[src/rtl/alu_exec_ctrl.sv]
// Execute-stage controller for the Alu block: decodes ALUOp/funct into Sel, holds
// registered operands on the Alu, waits out multiply latency and buffers the result.
module alu_exec_ctrl #(
    parameter int unsigned MUL_LAT = 3
) (
    input  logic        i_clk,
    input  logic        i_rst,
    input  logic        i_valid,
    output logic        o_ready,
    input  logic [1:0]  i_alu_op,
    input  logic [5:0]  i_funct,
    input  logic [31:0] i_op1,
    input  logic [31:0] i_op2,
    output logic [31:0] o_alu_op1,
    output logic [31:0] o_alu_op2,
    output logic [3:0]  o_alu_sel,
    input  logic [31:0] i_alu_out,
    input  logic        i_alu_zflag,
    output logic        o_valid,
    input  logic        i_ready,
    output logic [31:0] o_result,
    output logic        o_zero,
    output logic        o_illegal,
    output logic [1:0]  dbg_state
);

    typedef enum logic [1:0] {
        IDLE = 2'd0,
        EXEC = 2'd1,
        MULW = 2'd2,
        DONE = 2'd3
    } state_t;

    localparam logic [3:0] SEL_AND = 4'b0000;
    localparam logic [3:0] SEL_OR  = 4'b0001;
    localparam logic [3:0] SEL_ADD = 4'b0010;
    localparam logic [3:0] SEL_MUL = 4'b0011;
    localparam logic [3:0] SEL_SUB = 4'b0110;
    localparam logic [3:0] SEL_SLT = 4'b0111;
    localparam logic [3:0] MUL_CNT = 4'(MUL_LAT - 1);

    // Handshake: a transfer happens on a rising edge where valid and ready are both high.
    // o_ready is high only in IDLE, o_valid only in DONE; both are registered.
    state_t     state;
    logic [3:0] cnt;
    logic       ill_q;
    logic [3:0] dec_sel;
    logic       dec_ill;

    assign dbg_state = state;

    always_comb begin
        dec_sel = SEL_ADD;
        dec_ill = 1'b0;
        case (i_alu_op)
            2'b00: dec_sel = SEL_ADD;
            2'b01: dec_sel = SEL_SUB;
            2'b11: dec_sel = SEL_OR;
            default: begin
                case (i_funct)
                    6'b100000: dec_sel = SEL_ADD;
                    6'b100010: dec_sel = SEL_SUB;
                    6'b100100: dec_sel = SEL_AND;
                    6'b100101: dec_sel = SEL_OR;
                    6'b101010: dec_sel = SEL_SLT;
                    6'b011000: dec_sel = SEL_MUL;
                    default: begin
                        dec_sel = SEL_ADD;
                        dec_ill = 1'b1;
                    end
                endcase
            end
        endcase
    end

    always_ff @(posedge i_clk) begin
        if (i_rst) begin
            state     <= IDLE;
            cnt       <= 4'd0;
            ill_q     <= 1'b0;
            o_ready   <= 1'b1;
            o_valid   <= 1'b0;
            o_result  <= 32'd0;
            o_zero    <= 1'b0;
            o_illegal <= 1'b0;
            o_alu_op1 <= 32'd0;
            o_alu_op2 <= 32'd0;
            o_alu_sel <= SEL_ADD;
        end else begin
            case (state)
                IDLE: begin
                    if (i_valid) begin
                        o_alu_op1 <= i_op1;
                        o_alu_op2 <= i_op2;
                        o_alu_sel <= dec_sel;
                        ill_q     <= dec_ill;
                        o_ready   <= 1'b0;
                        state     <= EXEC;
                    end
                end
                EXEC: begin
                    if (o_alu_sel != SEL_MUL || MUL_CNT == 4'd0) begin
                        o_result  <= i_alu_out;
                        o_zero    <= i_alu_zflag;
                        o_illegal <= ill_q;
                        o_valid   <= 1'b1;
                        state     <= DONE;
                    end else begin
                        cnt   <= MUL_CNT;
                        state <= MULW;
                    end
                end
                MULW: begin
                    // cnt==1 marks the edge MUL_LAT cycles after accept
                    cnt <= cnt - 4'd1;
                    if (cnt == 4'd1) begin
                        o_result  <= i_alu_out;
                        o_zero    <= i_alu_zflag;
                        o_illegal <= ill_q;
                        o_valid   <= 1'b1;
                        state     <= DONE;
                    end
                end
                DONE: begin
                    if (i_ready) begin
                        o_valid <= 1'b0;
                        o_ready <= 1'b1;
                        state   <= IDLE;
                    end
                end
                default: state <= IDLE;
            endcase
        end
    end

endmodule

[config.mk]
export PLATFORM = asap7
export DESIGN_NAME = alu_exec_ctrl
export DESIGN_NICKNAME = d
export VERILOG_FILES = /design/src/rtl/alu_exec_ctrl.sv
export SDC_FILE = /design/constraint.sdc
export NUM_CORES = 1
export LEC_CHECK = 0
export BUFFER_PORTS_ARGS = -buffer_cell BUFx2_ASAP7_75t_R
export CELL_PAD_IN_SITES_DETAIL_PLACEMENT = 0
export CELL_PAD_IN_SITES_GLOBAL_PLACEMENT = 1
export CORE_ASPECT_RATIO = 1.2
export CORE_MARGIN = 1
export CORE_UTILIZATION = 42
export CORNER = BC
export CTS_BUF_LIST = BUFx4_ASAP7_75t_R BUFx8_ASAP7_75t_R
export CTS_CLUSTER_SIZE = 8
export DETAILED_ROUTE_END_ITERATION = 6
export GPL_ROUTABILITY_DRIVEN = 0
export MAX_ROUTING_LAYER = M5
export PLACE_DENSITY = 0.87
export SYNTH_ARGS = -nofsm -noshare
export SYNTH_HDL_FRONTEND = slang
export SYNTH_SLANG_ARGS = --single-unit
export TNS_END_PERCENT = 1
[constraint.sdc]
# times in ps, capacitances in fF
create_clock -name i_clk -period 406 [get_ports i_clk]
set_clock_uncertainty 10 [all_clocks]
set_input_delay 81.2 -clock i_clk [delete_from_list [all_inputs] [get_ports i_clk]]
set_output_delay 81.2 -clock i_clk [all_outputs]
set_load 3 [all_outputs]
-- Yosys cells after proc, flatten, opt, wreduce, memory -nomap -nowiden
Cells that the tools add are included.
- bits of input ports: 109
- flip-flop bits (word level): 111
- logic and storage cells: 70
- output and inout port bits: 106
- equal/unequal tests: 18
- add/subtract/negate cells: 1
- reduce and logical (&&, ||, !) cells: 13
- multiplexer cells: 27
- operator list (cell ; number):
    two-way mux 32 bit ; 2
    case mux 32 bit (2 select lines) ; 1
    == test 6 bit, second input constant ; 5
    case mux 3 bit (5 select lines) ; 1
    two-way mux 1 bit ; 12
    inequality test 2 bit, second input constant ; 5
    case mux 3 bit (3 select lines) ; 1
    AND reduction 3 bit ; 3
    case mux 2 bit (4 select lines) ; 1
    case mux 4 bit (2 select lines) ; 1
    == test 2 bit, second input constant ; 3
    == test 6 x 5 -> 1 bit, second input constant ; 1
    two-way mux 2 bit ; 3
    case mux 1 bit (2 select lines) ; 3
    OR reduction 6 bit ; 1
    == test 2 x 1 -> 1 bit, second input constant ; 2
    == test 4 x 1 -> 1 bit, second input constant ; 1
    zero test 2 bit ; 2
    two-way mux 4 bit ; 1
    inequality test 4 x 2 -> 1 bit, second input constant ; 1
    AND reduction 2 bit ; 2
    AND reduction 4 bit ; 1
    nonzero test 2 bit ; 2
    subtractor 4 x 1 -> 4 bit, second input constant ; 1
    3 further kinds ; 3

-- Longest topological paths before layout
Gate-level depths: netlist of run 1.
- depth in word-level cells: 4
- mapped depth: 7
- gate-level depth less buffers: 4

-- Least setup slack after synthesis of run 1
No wires, ideal clock.
- path type: input to register
- start point: in i_valid
- end point: reg o_alu_op1[10]
- data arrival time: 176.5 ps
- stages on the path: 4
- path buffers: 2
- setup slack: 204.3 ps
- setup time: 15.2 ps
- data required time: 380.8 ps
- cell sequence: AND3x1 -> BUFx2 -> BUFx2 -> OA211x2
- longest elaborated chain between the ends: 1
- ends and longest elaborated chain (what ; RTL line ; text):
    from (decl) ; 8 ; input logic i_valid,
    AND reduction 2 bit (no line) ; - ;
    to (signal assigned) ; 93 ; o_alu_op1 <= i_op1;
    to (decl) ; 14 ; output logic [31:0] o_alu_op1,
Every way passes these cells.
A chain may end at the register's enable or synchronous reset.

-- Final worst setup path of run 1
- start point: reg state[0], in the netlist dbg_state[0]
- end point: reg o_result[8]
- longest elaborated chain between the ends: 3
- elaborated cells on any way between the ends: 7
- classes of those cells: eq/ne: 4; mux: 1; reduce/logical: 2
- ends and longest elaborated chain (what ; RTL line ; text):
    from (decl) ; 44 ; state_t state;
    from (signal assigned) ; 78 ; state <= IDLE;
    from (signal assigned) ; 98 ; state <= EXEC;
    from (signal assigned) ; 107 ; state <= DONE;
    == test 2 bit or == test 2 x 1 -> 1 bit (tied branches) ; 90 ; case (state)
    inequality test 2 bit (no line) or nonzero test 2 bit (tied branches) ; - ;
    AND reduction 3 bit (no line) ; - ;
    to (signal assigned) ; 103 ; o_result <= i_alu_out;
    to (signal assigned) ; 117 ; o_result <= i_alu_out;
    to (decl) ; 21 ; output logic [31:0] o_result,
Several ways; a longest one is shown, not always the timed one.

==> metrics.txt, run 1 <==
status complete, no violations; Tmin final 281 ps; Multi-input gate area 28.8 µm²; chip height 16.3 µm; RSZ-0062 raised after global routing no; synthesized area 71.5 µm²; core box area 167 µm²; first-pass GRT wire length 2610 µm; Fillers 847; Synth top area share 0.449; via count 5686; Reg clk slew, reported paths 24 ps; VDD IR max 0.00258 V; Warnings, synthesis 1; die area 227 µm²; Max Slew Vio Count 0; Leak Pwr 50.5 nW; Antenna Cells 0; worst min path class reg2reg; Clock Latency Late Sink 51 ps; Worst setup SP type flip-flop; clock buffer count from CTS 9; fraction of layout cells with a size suffix above 1 0.474; top post-synthesis cells by area DFFHQNx1 (45%), OA211x2 (16%), INVx1 (9.1%); Hold-fix buffers, CTS 0; crit path DAT 317 ps; Root Buffer BUFx4; Wirelength per Cell 1.95 µm; drt via density 6.67; Syn Inst Count 559; Synth Register Bits 110; CTS Buffer Depth 2; Worst Setup End Kind flip-flop; Hold Fails Final Rpt 0; Setup-failing EPs final 0; Final Cycle Share 0.693; TritonCTS clock tree built; Max Fclk 3560 MHz; worst slew pin tran 168 ps; commonest cells after routing, fill and taps aside BUFx2 (213), INVx1 (148), DFFHQNx1 (110), OA211x2 (101), OR3x1 (65); port buffer count 213; syn_area_per_cell 0.128 µm²; Std-Cell Rows 52; Power, Total 1.05 mW; number of gates resized after CTS 0; Setup Buffers After CTS 0; Detailed Routing Iterations Pass 1 4; die width 13.9 µm; leading area contributor after synthesis DFFHQNx1; largest net degree at the start of global routing 70; vias in the first global route 5442; pwr/cell area 11800 nW/µm²; total gr overflow 0; Syn Nets 668; Data required, critical path 442 ps; register area 32.1 µm²; Iter 0 DRT Violations 205; commonest non-fill, non-tap cell in the layout BUFx2; Layout area overhead 24.4%; GR Util All Layers 0.115; Crit Path Max Fanout 35; Initial Utilization 0.428; Slew headroom 0.475; htree depth 3; setup_tns 0 ps; Post-DRT Antenna Nets 0; # IOs 215; NumNets Final 853; critical path class reg2reg; Cell variety after synth 29; final wirelength 1670 µm; count of clock tree sinks 110; register area share after synthesis 0.449; hpwl dp 1240 µm; max_cap viols 0; Post-route DRC 0
where the power goes:
group          internal (mW)  switching, mW
clock                 0.0674          0.150
combinational          0.149          0.171
sequential             0.487         0.0282
worst max-delay path, cell delays in order, from the launching register on:
cell      delay (ps)
DFFHQNx1          66
AND5x2            62
OAI21x1           52
BUFx3             44
AOI211x1          26
Yosys cell counts (all sizes together):
cell,n
NAND2,4
AND4,5
OR4,1
AND3,5
TIELO,1
OR5,2
AOI21,2
AND5,6
AO21,3
OA211,101
NOR2,3
AOI211,34
AND2,2
AO32,3
OA21,5
AO221,1
OR2,4
DFFHQN,110
OAI21,2
XNOR2,2
OR3,65
BUF,48
INV,150
registers in the layout, indices dropped and copies added (netlist names):
register and flops:
dbg_state 2, ill_q 1, o_zero 1, o_alu_op2 32
o_illegal 1, cnt 4, o_result 32, o_alu_sel 3
o_valid 1, o_ready 1, o_alu_op1 32
per-layer routing:
layer | vias to the layer above | GRT usage | wire length (µm) | part of all wire
M5 | 0 | 0.0468 | 120 | 0.072
M6 | 0 | - | 0 | 0
M2 | 2925 | 0.192 | 640 | 0.38
M1 | 2250 | - | - | -
M4 | 118 | 0.0427 | 186 | 0.11
M7 | - | - | 0 | 0
M3 | 393 | 0.156 | 720 | 0.43
worst paths after layout:
| kind | from | endpoint | slack [ps] | cells past startpoint |
|---|---|---|---|---|
| worst min register to register | o_result[4] | o_result[4] | 31 | 1 |
| worst min-delay path | o_result[4] | o_result[4] | 31 | 1 |
| worst max-delay path | dbg_state[0] | o_result[8] | 125 | 4 |
| worst max register to register | dbg_state[0] | o_result[8] | 125 | 4 |
final cells by class:
class,count,area share
multi-input combinational,250,0.324
timing repair buffer,222,0.184
tap,104,0.0341
inverter,150,0.0746
tie,1,0.000492
sequential,110,0.361
clock buffer,9,0.0103
clock inverter,7,0.0123
kinds of logic after synthesis:
logic type	count (synthesis)	share of synthesized area
simple gates	97	0.126
compound gates	151	0.272
xor+xnor	2	0.00449
other cells	1	0.000612
buf+inv	198	0.148
flops	110	0.449
through the flow:
step | setup WS [ps] | hold slack (ps) | cells | cell area [µm²] | util
6_report | 125 | 30.9 | 853 | 88.9 | 0.533
5_1_grt | 111 | 32.1 | 853 | 88.9 | 0.533
4_1_cts | 128 | 31.4 | 853 | 88.9 | 0.533
3_5_place_dp | 126 | 30.2 | 837 | 86.9 | 0.521
3_3_place_gp | 137 | 30.3 | 837 | 86.9 | 0.521
2_1_floorplan | 204 | 29.0 | 559 | 71.5 | -
Note: power is estimated with default switching activity, not from simulation.
==> run 2, diff against run 1 <==
CORE_UTILIZATION = 35   (was 42)
PLACE_DENSITY = 0.77   (was 0.87)
clock period = 245 ps   (was 406 ps; I/O delays follow)
==> metrics.txt, run 2 (synthesis gave the netlist of run 1 again) <==
status complete, no violations; die area 266 µm² (+17%); Hold-fix buffers, CTS 0 (unchanged); core box area 200 µm² (+20%); DP Area 87.8 µm² (+1.1%); CTS Buffer Depth 2 (unchanged); Setup Buffers After CTS 0 (unchanged); hold_sp i_op2[1]; number of gates resized after CTS 0 (unchanged); PnR worst setup slack 16.9 ps (-108 ps); Antenna Cells 0 (unchanged); Worst setup SP type flip-flop; Max Fclk 4380 MHz (+23%); chip height 17.7 µm (+8.4%); die width 15.0 µm (+8.2%); Setup-failing EPs final 0 (unchanged); total gr overflow 0 (unchanged); clock buffer count from CTS 9 (unchanged); dpl ws 33.8 ps (-92.4 ps); Top delay family on crit path flip-flops; Std-Cell Rows 57 (+9.6%); Root Buffer BUFx4; Tmin final 228 ps (-53.1 ps); final wirelength 1740 µm (+4.6%); crit path DAT 269 ps (-49 ps); register area 32.1 µm² (unchanged); Fillers 1052 (+24%); commonest non-fill, non-tap cell in the layout BUFx2; pwr/cell area 19500 nW/µm² (+64%); TritonCTS clock tree built; worst min path class in2reg; crit-path cells BUFx3 > NAND2x1 > BUFx6f > OR2x2 > OA211x2 > OA21x2; RSZ-0062 raised after global routing no; worst slew pin tran 135 ps (-33.3 ps); critical path class reg2reg; Slew headroom 0.579 (+0.104); reg2reg start dbg_state[1]; Initial Utilization 0.357 (-0.0716); Iter 0 DRT Violations 215 (+4.9%); Hold Fails Final Rpt 0 (unchanged); Max Slew Vio Count 0 (unchanged); first-pass GRT wire length 2710 µm (+4.0%); Data required, critical path 286 ps (-157 ps); Post-Layout Inst Area 89.3 µm² (+0.52%); # IOs 215 (unchanged); count of clock tree sinks 110 (unchanged); Core Util, Final 0.446 (-0.0868); via count 5644 (-0.74%); fraction of layout cells with a size suffix above 1 0.477 (+0.00279); htree depth 3 (unchanged); NumNets Final 858 (+0.59%); largest net degree at the start of global routing 65 (-7.1%); Post-DRT Antenna Nets 0 (unchanged); Clock Latency Late Sink 50 ps (about the same); drt via density 6.51 (-2.3%); hpwl dp 1310 µm (+5.9%); Multi-input gate area 28.8 µm² (unchanged); Crit. Startpoint dbg_state[1]; max_cap viols 0 (unchanged); Worst Setup End Kind flip-flop; Wirelength per Cell 2.01 µm (+2.9%); commonest cells after routing, fill and taps aside BUFx2 (213), INVx1 (148), DFFHQNx1 (110), OA211x2 (101), OR3x1 (65); Worst path slowest cell DFFHQNx1; GR Util All Layers 0.103 (-0.0124); Layout area overhead 25.0%; VDD IR max 0.00425 V (+65%); Final Cycle Share 0.931 (+0.238); port buffer count 213 (unchanged); vias in the first global route 5575 (+2.4%); Post-route DRC 0 (unchanged); Detailed Routing Iterations Pass 1 4 (unchanged); biggest regs o_alu_op1 (32), o_alu_op2 (32), o_result (32); Crit Path Max Fanout 51 (+46%); Leak Pwr 51.1 nW (+1.2%); slowest stage delay, CP 53 ps (-13 ps); Power, Total 1.74 mW (+65%); setup_tns 0 ps (unchanged); Reg clk slew, reported paths 23 ps (about the same); Critical path buffers and inverters 2 (+1)
[run 2: changes by cell type in the layout (fill, tap and decap cells not counted), moves of 2 or more]
cell | previous run | this run
BUFx6f | 0 | 4
CKINVDCx5p33 | 2 | 0
INVx4 | 0 | 4
INVx5 | 3 | 1
[run 2: per-stage QoR]
| step | instances | hold WS (ps) |
|---|---|---|
| 2_1_floorplan | 559 | 29.0 |
| 3_5_place_dp | 852 | 30.2 |
| 5_1_grt | 867 | 3.38 |
| 6_report | 867 | 7.75 |
| 3_3_place_gp | 852 | 30.3 |
| 4_1_cts | 867 | 5.26 |
[run 2: metal layers]
metal | GRT usage | routed length, µm
M2 | 0.170 | 672
M3 | 0.142 | 760
M4 | 0.0410 | 197
M5 | 0.0363 | 113
M6 | - | 0
M7 | - | 0
[run 2: cell type report]
cell class                      instances  area share
Sequential cell                       110       0.359
Multi-Input combinational cell        250       0.322
Timing Repair Buffer                  227       0.190
Inverter                              150      0.0742
Tap cell                              114      0.0372
Clock buffer                           10      0.0122
Clock inverter                          5     0.00473
Tie cell                                1    0.000490
[run 2: path summary, 6_finish.rpt]
check	depth (start not counted)	end	slack (ps)
setup / recovery	6	dbg_state[0]	17
hold / removal	2	o_alu_op2[1]	8
setup reg to reg	6	dbg_state[0]	17
hold reg to reg	1	o_result[7]	31
[run 2: power breakdown]
group	total, mW	switching, mW	internal [mW]
clock network	0.348	0.228	0.120
registers	0.851	0.0446	0.806
logic	0.542	0.289	0.253
total	1.74	0.561	1.18
[run 2: worst register-to-register path: stages (launching register included)]
cell and delay [ps]:
DFFHQNx1 53, BUFx3 24, NAND2x1 12, BUFx6f 23, OR2x2 65, OA211x2 26
OA21x2 17
